File: src/rtl/imit_enc_array.sv
// Multi-channel quadrature encoder imitator: step/dir strobes are buffered in a
// signed pending counter and replayed as dwell-paced A/B/Z edges.
module imit_enc_array #(
  parameter int CH      = 2,
  parameter int PEND_W  = 8,
  parameter int DWELL_W = 16,
  parameter int CPR     = 1000
) (
  input  logic               clk,
  input  logic               aclr_n,
  input  logic [CH-1:0]      sclr,
  input  logic [CH-1:0]      step,
  input  logic [CH-1:0]      dir,
  input  logic [DWELL_W-1:0] dwell,
  output logic [CH-1:0]      A,
  output logic [CH-1:0]      B,
  output logic [CH-1:0]      Z,
  output logic [CH-1:0]      ovf,
  output logic [CH-1:0]      busy
);

  localparam int EW = (4 * CPR > 2) ? $clog2(4 * CPR) : 1;
  localparam logic [EW-1:0] E_LAST = EW'(4 * CPR - 1);
  localparam logic signed [PEND_W-1:0] P_MAX = {1'b0, {(PEND_W-1){1'b1}}};
  localparam logic signed [PEND_W-1:0] P_MIN = -P_MAX;

  genvar gi;
  generate
    for (gi = 0; gi < CH; gi++) begin : g_ch
      logic signed [PEND_W-1:0] pend_q, pend_d;
      logic [DWELL_W-1:0]       dcnt_q, dcnt_d;
      logic [1:0]               p_q, p_d;
      logic [EW-1:0]            e_q, e_d;
      logic                     ovf_q, ovf_d;
      logic                     a_q, a_d, b_q, b_d, z_q, z_d;
      logic                     emit, fwd_em, s_up, s_dn, drop;

      always_comb begin
        emit   = (pend_q != '0) && (dcnt_q == '0);
        fwd_em = ~pend_q[PEND_W-1];
        s_up   = step[gi] & dir[gi];
        s_dn   = step[gi] & ~dir[gi];
        // A step at the limit survives only if a same-direction edge frees a slot
        drop   = (s_up && (pend_q == P_MAX) && !(emit && fwd_em)) ||
                 (s_dn && (pend_q == P_MIN) && !(emit && !fwd_em));

        pend_d = pend_q;
        if (s_up && !drop) pend_d = pend_d + PEND_W'(1);
        if (s_dn && !drop) pend_d = pend_d - PEND_W'(1);
        if (emit)          pend_d = fwd_em ? pend_d - PEND_W'(1) : pend_d + PEND_W'(1);

        ovf_d  = ovf_q | drop;
        dcnt_d = emit ? dwell : ((dcnt_q != '0) ? dcnt_q - DWELL_W'(1) : dcnt_q);

        p_d = p_q;
        e_d = e_q;
        if (emit) begin
          if (fwd_em) begin
            p_d = p_q + 2'd1;
            e_d = (e_q == E_LAST) ? '0 : e_q + EW'(1);
          end else begin
            p_d = p_q - 2'd1;
            e_d = (e_q == '0) ? E_LAST : e_q - EW'(1);
          end
        end

        if (sclr[gi]) begin
          pend_d = '0;
          dcnt_d = '0;
          p_d    = '0;
          e_d    = '0;
          ovf_d  = 1'b0;
        end

        // Outputs come straight from the next phase so they register glitch-free
        a_d = p_d[1] ^ p_d[0];
        b_d = p_d[1];
        z_d = (e_d == '0);
      end

      always_ff @(posedge clk or negedge aclr_n) begin
        if (!aclr_n) begin
          pend_q <= '0;
          dcnt_q <= '0;
          p_q    <= '0;
          e_q    <= '0;
          ovf_q  <= 1'b0;
          a_q    <= 1'b0;
          b_q    <= 1'b0;
          z_q    <= 1'b1;
        end else begin
          pend_q <= pend_d;
          dcnt_q <= dcnt_d;
          p_q    <= p_d;
          e_q    <= e_d;
          ovf_q  <= ovf_d;
          a_q    <= a_d;
          b_q    <= b_d;
          z_q    <= z_d;
        end
      end

      assign A[gi]    = a_q;
      assign B[gi]    = b_q;
      assign Z[gi]    = z_q;
      assign ovf[gi]  = ovf_q;
      assign busy[gi] = (pend_q != '0);
    end
  endgenerate

endmodule

File: config.mk
export PLATFORM = asap7
export DESIGN_NAME = imit_enc_array
export DESIGN_NICKNAME = d
export VERILOG_FILES = /design/src/rtl/imit_enc_array.sv
export SDC_FILE = /design/constraint.sdc
export NUM_CORES = 1
export LEC_CHECK = 0
export BUFFER_PORTS_ARGS = -buffer_cell BUFx2_ASAP7_75t_R
export CAP_MARGIN = 20
export CORE_UTILIZATION = 55
export CORNER = WC
export CTS_CLUSTER_SIZE = 10
export DETAILED_ROUTE_END_ITERATION = 12
export PLACE_DENSITY = 0.79
export SYNTH_ARGS = -nofsm -noshare
export SYNTH_HDL_FRONTEND = slang
export SYNTH_SLANG_ARGS = --single-unit
File: constraint.sdc
# times in ps, capacitances in fF
create_clock -name clk -period 1000 [get_ports clk]
set_input_delay 150 -clock clk [delete_from_list [all_inputs] [get_ports clk]]
set_output_delay 150 -clock clk [all_outputs]
set_load 3 [all_outputs]
==> run_results.csv, run 1 <==
group,metric,value,unit
setup_path,required,1073,ps
cts,htreeDepth,3,
sta,finalCritPeriodShare,93.04,%
sta,slew_headroom,21.24,%
detailed_routing,drc,0,
power,p_int,0.2794,mW
power,p_per_area,4854,nW/µm²
die,dieArea,235.1,µm²
cts,clock_latency,101,ps
detailed_routing,dr.first_iter.drc_count,176,
cts,cts_hold_buf,0,
setup_path,arrival,1003,ps
logic_synthesis,synth-seq-cells,82,
power,vdd.ir_drop.worst,1.177,mV
power,clock_power_share,9.9,%
cts,cts_setup_buffers,0,
sta,drv_slew,0,
die,fp.dieW,15.33,µm
finish,fin_nets,837,
global_route,grt-ovfl-total,0,
global_route,track_usage,9.603,%
global_route,grt_pass1_vias,6344,
detailed_routing,detail_route.first_pass.iterations,4,
detailed_routing,drt-total-wl,1809,µm
setup_path,reg2reg_slack,70,ps
detailed_routing,vias,6874,
logic_synthesis,yosys-top-cells-area,"DFFASRHQNx1 32%, XNOR2x2 8.5%, AND2x2 5.0%",
setup_path,rr_worst_depth,15,
logic_synthesis,async_reset_ff_share,100.0,%
sta,rsz0062_at_grt,"false",
setup_path,worstSetupEndpointType,"flip-flop",
logic_synthesis,syn_area,97.79,µm²
cts,clockBufferDepth,2,
logic_synthesis,ys.warnings.count,1,
detailed_routing,wl_per_cell,1.984,µm
power,p_seq_share,23.1,%
die,io_pins,34,
finish,finalNonFillerCells,912,
cts,cts_tree,"done",
sta,finalSetupViolCount,0,
cts,cts_buffers,9,
placement,gp_congestion,0.5842,
global_route,grt_pass1_wl,2952,µm
cts,clkTransAtPathRegs,47,ps
power,netSwitchingFraction,44.34,%
cts,cts_root_buf,"BUFx4",
sta,hold_viol,0,
sta,worst_pin_slew,252.0,ps
detailed_routing,vias_per_cell,7.537,
detailed_routing,antenna_left,0,
logic_synthesis,syn_inst,744,
logic_synthesis,yosys-top-cells-count,"82 x DFFASRHQNx1, 63 x INVx1, 59 x BUFx2",
power,finalPower,0.5038,mW
setup_path,path_class,"reg -> reg",
logic_synthesis,ys_seq_area_share,31.79,%
placement,dpl.cell_count,896,
die,rows,49,
setup_path,path_max_fanout,9,
placement,dp_hpwl,1313,µm
sta,tns,0,ps
run_status,run_status,"finished, final reports clean",
power,power_switching,0.2234,mW
die,core,175.7,µm²
logic_synthesis,synth_most_common_cell,"DFFASRHQNx1",
power,p_leak,1099,nW
die,initial_core_util,55.64,%
setup_path,cp-start-kind,"flip-flop",
logic_synthesis,syn_avg_cell_area,0.1314,µm²
finish,area_delta_synth_final,6.158,%
setup_path,reg2reg_to,"g_ch[1].pend_q[6]",
logic_synthesis,synthDistinctLibCells,44,
die,die_y,15.33,µm
run,cap_violations,0,
sta,max_freq,1.075,GHz
cts,cts.sinks,82,
finish,n_antenna_cell,0,
logic_synthesis,synth_top_area_share,31.79,%
hold_path,hp-class,"in -> async",
finish,drive_gt1_share,33.54,%
power,combPwrFrac,67.0,%
sta,period_minus_slack,930.4,ps
cts,cts_resized,0,
placement,io_buffers,33,
sta,holdWs,80.40,ps
sta,skew,8.859,ps
logic_synthesis,synth_top_area_cell,"DFFASRHQNx1",
global_route,grt_max_degree,46,
setup_path,r2r_start,"g_ch[1].dcnt_q[0]",
logic_synthesis,synth_ff_type,"DFFASRHQNx1",
-- critical path, stage by stage, from the launching register on --
cell	delay, ps
DFFASRHQNx1	117
AND5x1	90
AND4x2	71
AND3x2	56
OA21x2	57
NAND2x1	22
XNOR2x2	53
FAx1	38
FAx1	85
INVx1	49
FAx1	54
NOR2x1	37
OA211x2	62
OA21x2	38
XNOR2x2	42
AND2x2	28
-- cell usage in the layout (no fill, tap or decap), drive strengths merged, types with 2 or more instances in the layout --
cell	count
AO32	3
OA21	35
OA22	2
AND5	12
OAI21	20
NOR2	30
AOI21	20
AND2	56
AOI221	2
NAND2	45
OA211	32
AND4	19
AO211	3
OAI22	3
XOR2	12
CKINVDC	2
FA	4
OR3	23
INV	67
OR4	15
AOI211	3
DFFASRHQN	82
TIEHI	82
OR2	9
AO21	46
BUF	55
OR5	10
AO221	7
OA31	2
NAND3	8
AND3	48
XNOR2	53
-- sequential cells by signal (all words and copies together) (netlist names) --
| name | count |
|---|---|
| g_ch.a_q | 2 |
| g_ch.b_q | 2 |
| g_ch.dcnt_q | 32 |
| g_ch.e_q | 24 |
| g_ch.ovf_q | 2 |
| g_ch.p_q | 2 |
| g_ch.pend_q | 16 |
| g_ch.z_q | 2 |
-- stage by stage --
step | area [µm²] | util, % | setup slack (ps)
after floorplan | 101.3 | - | 100.2
after global placement | 101.6 | 57.81 | 62.35
after detailed placement | 101.6 | 57.81 | 43.70
after CTS | 103.8 | 59.07 | 72.28
after global routing | 103.8 | 59.07 | 42.85
final | 103.8 | 59.07 | 69.65
-- power by group through the flow --
| stage | combinational [mW] | clock, mW | sequential [mW] |
|---|---|---|---|
| final | 0.337 | 0.0501 | 0.116 |
| after global routing | 0.352 | 0.0527 | 0.118 |
| after global placement | 0.330 | 0 | 0.117 |
| after floorplan | 0.327 | 0 | 0.108 |
| after detailed placement | 0.334 | 0 | 0.118 |
| after CTS | 0.336 | 0.0505 | 0.116 |
-- per-layer routing --
metal | global-route usage (%) | wire, µm
M5 | 1.975 | 31
M7 | 0 | 0
M2 | 22.51 | 645
M4 | 2.430 | 202
M3 | 19.79 | 930
M6 | 0 | 0
-- cells by family (layout without fill, tap and decap cells) --
| kind of cell | after synthesis | after routing | share of synthesized area, % |
|---|---|---|---|
| AND/OR/NAND/NOR | 276 | 276 | 26.67 |
| AO/OA/AOI/OAI | 181 | 181 | 21.14 |
| buffers and inverters | 135 | 124 | 8.842 |
| flip-flops | 82 | 82 | 31.79 |
| XOR/XNOR | 65 | 65 | 10.68 |
| adder cells (fa/ha/maj) | 4 | 4 | 0.8349 |
| other | 1 | 82 | 0.04473 |
-- worst max-delay path by stage --
| stage | to | slack (ps) | startpoint |
|---|---|---|---|
| global placement | g_ch[1].pend_q[6] | 62 | dir[1] |
| finish | g_ch[1].pend_q[6] | 70 | g_ch[1].dcnt_q[0] |
| CTS | g_ch[1].pend_q[6] | 72 | g_ch[1].dcnt_q[0] |
| detailed placement | g_ch[1].pend_q[6] | 44 | dir[1] |
| floorplan | g_ch[1].pend_q[6] | 100 | g_ch[1].pend_q[3] |
| global route | g_ch[1].pend_q[6] | 43 | g_ch[1].dcnt_q[0] |
-- final cells by class --
cell class / instances / area (µm²)
clock buffer: 10 / 1.094
clock inverter: 6 / 1.108
fill: 898 / 71.94
inverter: 63 / 2.756
multi-input combinational: 526 / 58.01
sequential: 82 / 31.08
tap: 98 / 2.858
tie: 82 / 3.587
timing repair buffer: 45 / 3.310
Note: power is estimated with default switching activity, not from simulation.
==> run 2: changes to the inputs <==
--- a/config.mk
+++ b/config.mk
@@ -7,11 +7,11 @@
 export LEC_CHECK = 0
 export BUFFER_PORTS_ARGS = -buffer_cell BUFx2_ASAP7_75t_R
 export CAP_MARGIN = 20
-export CORE_UTILIZATION = 55
+export CORE_UTILIZATION = 63
 export CORNER = WC
 export CTS_CLUSTER_SIZE = 10
 export DETAILED_ROUTE_END_ITERATION = 12
-export PLACE_DENSITY = 0.79
+export PLACE_DENSITY = 0.87
 export SYNTH_ARGS = -nofsm -noshare
 export SYNTH_HDL_FRONTEND = slang
 export SYNTH_SLANG_ARGS = --single-unit
==> run 2 against run 1 <==
Wire length increased by 0.72%. Combinational power about the same. First-iteration DRC count grew 29%. Register-to-register slack worse by 10 ps. Clock-buffer cell count rose by 1. Via count is 2.5% higher. Cell count down 0.99%. Final area shrank 0.41%. Utilization up 9.4 points. Flip-flop and latch count stayed put. Clock power rose by 2%. Sequential share of layout area up 0.12 points. Critical path type unchanged. Critical endpoint unchanged. Largest cell class unchanged.
==> run_results.csv, run 2 (same netlist as run 1, synthesis figures left out) <==
group,metric,value,unit
cts,htreeDepth,3,
setup_path,path_class,"reg -> reg",
cts,cts_resized,0,
detailed_routing,drt-total-wl,1822,µm
setup_path,crit_slowest_cell,"DFFASRHQNx1",
global_route,grt_max_degree,60,
die,io_pins,34,
run,cap_violations,0,
die,dieArea,209.0,µm²
global_route,grt-ovfl-total,0,
placement,io_buffers,33,
sta,tns,0,ps
sta,slew_headroom,23.28,%
detailed_routing,vias_per_cell,7.804,
sta,finalSetupViolCount,0,
detailed_routing,m3_length,959,µm
detailed_routing,dr.first_iter.drc_count,227,
die,fp.dieW,14.46,µm
setup_path,cp-start-kind,"flip-flop",
detailed_routing,detail_route.first_pass.iterations,4,
setup_path,slowest_delay,132,ps
placement,dpl.cell_count,887,
cts,clock_latency,98,ps
cts,clockBufferDepth,2,
finish,n_antenna_cell,0,
sta,skew,7.864,ps
cts,cts_hold_buf,0,
die,initial_core_util,64.80,%
power,vdd.ir_drop.worst,1.464,mV
setup_path,path_max_fanout,9,
power,finalPower,0.5070,mW
run_status,run_status,"finished, final reports clean",
sta,drv_slew,0,
setup_path,cp_top_family,"simple AND/OR/NAND/NOR gates",
finish,fin_nets,836,
hold_path,hp-class,"in -> async",
sta,period_minus_slack,940.5,ps
sta,layout_setup_ws,59.55,ps
cts,cts_tree,"done",
setup_path,arrival,1018,ps
setup_path,worstSetupEndpointType,"flip-flop",
global_route,grt_pass1_wl,3017,µm
sta,worst_pin_slew,245.5,ps
finish,drive_gt1_share,33.46,%
setup_path,required,1077,ps
placement,gp_congestion,0.5987,
finish,final_cell_mix,"82 x DFFASRHQNx1, 82 x TIEHIx1, 63 x INVx1",
detailed_routing,wl_per_cell,2.018,µm
power,p_leak,1100,nW
die,rows,45,
cts,cts.sinks,82,
setup_path,path_cells,"OR4x1, OR5x1, OA33x2, OA21x2, NAND2x1, XNOR2x2, FAx1, FAx1, INVx1, FAx1, AND2x2, OA211x2, OA21x2, XNOR2x2, AND2x2",
sta,rsz0062_at_grt,"false",
die,die_y,14.46,µm
cts,cts_setup_buffers,0,
detailed_routing,drc,0,
detailed_routing,antenna_left,0,
sta,holdWs,51.65,ps
sta,hold_viol,0,
finish,largest_reg_flops,32,
global_route,grt_pass1_vias,6393,
finish,area_delta_synth_final,5.726,%
detailed_routing,vias,7047,
detailed_routing,drt-m2-wl,636,µm
global_route,track_usage,10.75,%
finish,largest-register,"g_ch.dcnt_q",
cts,clkTransAtPathRegs,44,ps
placement,post-place-ws,43.94,ps
detailed_routing,dr_wl_m4,195,µm
die,core,150.9,µm²
placement,dp_hpwl,1351,µm
cts,cts_root_buf,"BUFx4",
setup_path,crit_buf_inv,1,
cts,cts_buffers,9,
finish,finalNonFillerCells,903,
finish,fin_util,68.51,%
placement,place_area,101.3,µm²
setup_path,cpMostUsedCell,"FAx1",
power,p_per_area,4904,nW/µm²
finish,top_regs,"g_ch.dcnt_q: 32 flops, g_ch.e_q: 24 flops, g_ch.pend_q: 16 flops",
finish,fin_area,103.4,µm²
sta,finalCritPeriodShare,94.05,%
sta,max_freq,1.063,GHz
## run 2: routing by layer
metal,GRT usage [%],share of wire [%],vias up
M1,-,-,2608
M2,25.10,35,3871
M3,22.76,53,524
M4,2.056,11,44
M5,2.200,1.6,0
M6,0,0,0
M7,0.05447,0,-
## run 2: area by class of cell
cell class | instances | area (µm²)
sequential | 82 | 31.08
inverter | 63 | 2.756
timing repair buffer | 44 | 3.266
clock inverter | 5 | 0.7582
clock buffer | 11 | 1.298
tap | 90 | 2.624
tie | 82 | 3.587
multi-input combinational | 526 | 58.01
fill | 748 | 47.52
## run 2: final timing paths
path	startpoint	endpoint	slack, ps	cells after the start
max in group asynchronous	aclr_n	g_ch[1].z_q	749	2
min reg2reg	g_ch[0].ovf_q	g_ch[0].ovf_q	87	1
min	aclr_n	g_ch[1].pend_q[6]	52	1
max reg2reg	g_ch[1].pend_q[5]	g_ch[1].pend_q[6]	60	15
max	g_ch[1].pend_q[5]	g_ch[1].pend_q[6]	60	15
min in group clk	g_ch[0].ovf_q	g_ch[0].ovf_q	87	1
## run 2: power by group
group,total (mW),leakage [nW],internal [mW],switching (mW)
registers,0.118,160,0.0881,0.0300
clock network,0.0512,31.8,0.0215,0.0297
logic,0.338,909,0.172,0.165
total,0.507,1100,0.282,0.224
==> run 3: changes to the inputs <==
--- a/config.mk
+++ b/config.mk
@@ -7,11 +7,12 @@
 export LEC_CHECK = 0
 export BUFFER_PORTS_ARGS = -buffer_cell BUFx2_ASAP7_75t_R
 export CAP_MARGIN = 20
+export CORE_MARGIN = 2
 export CORE_UTILIZATION = 63
 export CORNER = WC
 export CTS_CLUSTER_SIZE = 10
 export DETAILED_ROUTE_END_ITERATION = 12
-export PLACE_DENSITY = 0.87
+export PLACE_DENSITY = 0.85
 export SYNTH_ARGS = -nofsm -noshare
 export SYNTH_HDL_FRONTEND = slang
 export SYNTH_SLANG_ARGS = --single-unit
==> run 3 against run 2 <==
Global-route usage decreased by 2.5 points. Maximum frequency decreased by 0.84%. Hold slack improved by 15 ps. Utilization increased by 0.16 points. Die area increased by 30%. Cell count increased by 0.11%. Final area decreased by 0.20%. Critical endpoint unchanged. Setup slack got worse by 8.0 ps.
==> run_results.csv, run 3 (same netlist as run 1, synthesis figures left out) <==
group,metric,value,unit
run_status,run_status,"finished, final reports clean",
global_route,grt_max_degree,48,
cts,cts_resized,0,
finish,fin_nets,837,
finish,largest_reg_flops,32,
global_route,grt_pass1_wl,2997,µm
run,cap_violations,0,
sta,max_freq,1.054,GHz
placement,io_buffers,33,
cts,clockBufferDepth,2,
cts,cts_tree,"done",
setup_path,crit_slowest_cell,"DFFASRHQNx1",
die,io_pins,34,
detailed_routing,drt-total-wl,1803,µm
detailed_routing,detail_route.first_pass.iterations,6,
detailed_routing,dr.first_iter.drc_count,203,
sta,slew_headroom,31.30,%
die,dieArea,270.9,µm²
sta,finalSetupViolCount,0,
global_route,use_m4,1.981,%
cts,cts_setup_buffers,0,
power,p_int,0.2769,mW
sta,rsz0062_at_grt,"false",
finish,seq_area,31.08,µm²
power,p_per_area,4852,nW/µm²
power,netSwitchingFraction,44.46,%
global_route,gr-usage-m2,19.20,%
cts,cts_hold_buf,0,
setup_path,r2r_start,"g_ch[1].pend_q[5]",
finish,multi_input_area,58.01,µm²
sta,tns,0,ps
setup_path,cp_top_family,"simple AND/OR/NAND/NOR gates",
finish,top_regs,"g_ch.dcnt_q: 32 flops, g_ch.e_q: 24 flops, g_ch.pend_q: 16 flops",
setup_path,reg2reg_to,"g_ch[1].pend_q[6]",
die,core,150.2,µm²
finish,finalNonFillerCells,904,
setup_path,reg2reg_slack,52,ps
setup_path,required,1076,ps
detailed_routing,drt-m2-wl,648,µm
cts,clock_latency,97,ps
finish,n_antenna_cell,0,
sta,worst_pin_slew,219.8,ps
setup_path,rr_worst_depth,15,
hold_path,hp-class,"in -> async",
cts,cts.sinks,82,
power,combPwrFrac,67.3,%
cts,htreeDepth,3,
setup_path,cp-start-kind,"flip-flop",
detailed_routing,vias,7051,
sta,finalCritPeriodShare,94.84,%
detailed_routing,vias_per_cell,7.800,
detailed_routing,wl_per_cell,1.994,µm
sta,skew,7.348,ps
global_route,track_usage,8.240,%
setup_path,cpMostUsedCell,"FAx1",
power,p_seq_share,23.4,%
sta,period_minus_slack,948.4,ps
power,clock_power_share,9.2,%
setup_path,path_max_fanout,9,
sta,drv_slew,0,
cts,clkTransAtPathRegs,43,ps
setup_path,arrival,1025,ps
global_route,grt-ovfl-total,0,
die,fp.dieW,16.46,µm
cts,cts_buffers,9,
finish,fillCellCount,755,
setup_path,path_class,"reg -> reg",
die,rows,45,
sta,layout_setup_ws,51.55,ps
power,p_leak,1095,nW
placement,dp_hpwl,1340,µm
setup_path,slowest_delay,133,ps
cts,cts_root_buf,"BUFx4",
die,initial_core_util,65.08,%
detailed_routing,dr_wl_m4,196,µm
power,power_switching,0.2226,mW
sta,hold_viol,0,
global_route,grt_util_m3,16.66,%
setup_path,worstSetupEndpointType,"flip-flop",
global_route,grt_busiest_layer,"M2",
placement,gp_congestion,0.5804,
finish,final_cell_mix,"82 x DFFASRHQNx1, 82 x TIEHIx1, 63 x INVx1",
finish,area_delta_synth_final,5.517,%
die,die_y,16.46,µm
placement,dpl.cell_count,888,
detailed_routing,antenna_left,0,
power,vdd.ir_drop.worst,1.414,mV
finish,largest-register,"g_ch.dcnt_q",
placement,post-place-ws,40.26,ps
detailed_routing,drc,0,
detailed_routing,m3_length,917,µm
finish,drive_gt1_share,33.54,%
global_route,grt_pass1_vias,6368,
setup_path,path_cells,"OR4x1, OR5x1, OA33x2, OA21x2, NAND2x1, XNOR2x2, FAx1, FAx1, INVx1, FAx1, AND2x2, OA211x2, OA21x2, XNOR2x2, AND2x2",
setup_path,crit_buf_inv,1,
==> run 3: changes by cell type in the layout (fill, tap and decap cells not counted) <==
| cell | delta |
|---|---|
| BUFx2 | +2 |
| BUFx8 | -1 |
| CKINVDCx5p33 | +1 |
| BUFx10 | -1 |
| BUFx5 | -1 |
| BUFx3 | +1 |
| INVx4 | +1 |
| CKINVDCx6p67 | -1 |
==> run 3: worst register-to-register path, stage delays in order, from the launching register on <==
cell and delay, ps:
DFFASRHQNx1 133, OR4x1 68, OR5x1 74, OA33x2 70
OA21x2 59, NAND2x1 31, XNOR2x2 66, FAx1 48
FAx1 73, INVx1 49, FAx1 45, AND2x2 48
OA211x2 53, OA21x2 38, XNOR2x2 43, AND2x2 28
==> run 3: how the worst max path moves through the flow <==
stage,start,cells past startpoint,end
final,g_ch[1].pend_q[5],15,g_ch[1].pend_q[6]
after global routing,g_ch[1].pend_q[5],15,g_ch[1].pend_q[6]
after CTS,g_ch[1].pend_q[5],15,g_ch[1].pend_q[6]
after detailed placement,dir[1],16,g_ch[1].pend_q[6]
after global placement,dir[1],16,g_ch[1].pend_q[6]
after floorplan,g_ch[1].pend_q[3],17,g_ch[1].pend_q[6]
==> run 3: stage by stage <==
stage	total power [mW]	cell area, µm²	util [%]	hold slack, ps
4_1_cts	0.4985	103.2	68.68	67.98
3_5_place_dp	0.4520	101.4	67.47	87.29
5_1_grt	0.5202	103.2	68.68	66.14
3_3_place_gp	0.4461	101.4	67.47	86.43
2_1_floorplan	0.4347	101.3	-	82.38
6_report	0.5006	103.2	68.68	66.16
==> run 3: layout make-up <==
type,instances,share of cell area (%)
multi-input combinational,526,56.22
sequential,82,30.13
tie,82,3.476
timing repair buffer,45,3.208
inverter,63,2.671
tap,90,2.543
clock buffer,10,0.9609
clock inverter,6,0.7913
==> run 3: routing by layer <==
metal | vias to the layer above | share of wire [%]
M2 | 3937 | 36
M3 | 467 | 51
M7 | - | 0
M6 | 0 | 0
M5 | 0 | 2.2
M1 | 2607 | -
M4 | 40 | 11
==> run 3: power by group through the flow <==
stage | Combinational, mW | Sequential (mW) | Clock, mW
6_report | 0.337 | 0.117 | 0.0461
5_1_grt | 0.352 | 0.119 | 0.0493
4_1_cts | 0.335 | 0.117 | 0.0465
3_5_place_dp | 0.334 | 0.118 | 0
3_3_place_gp | 0.329 | 0.117 | 0
2_1_floorplan | 0.327 | 0.108 | 0
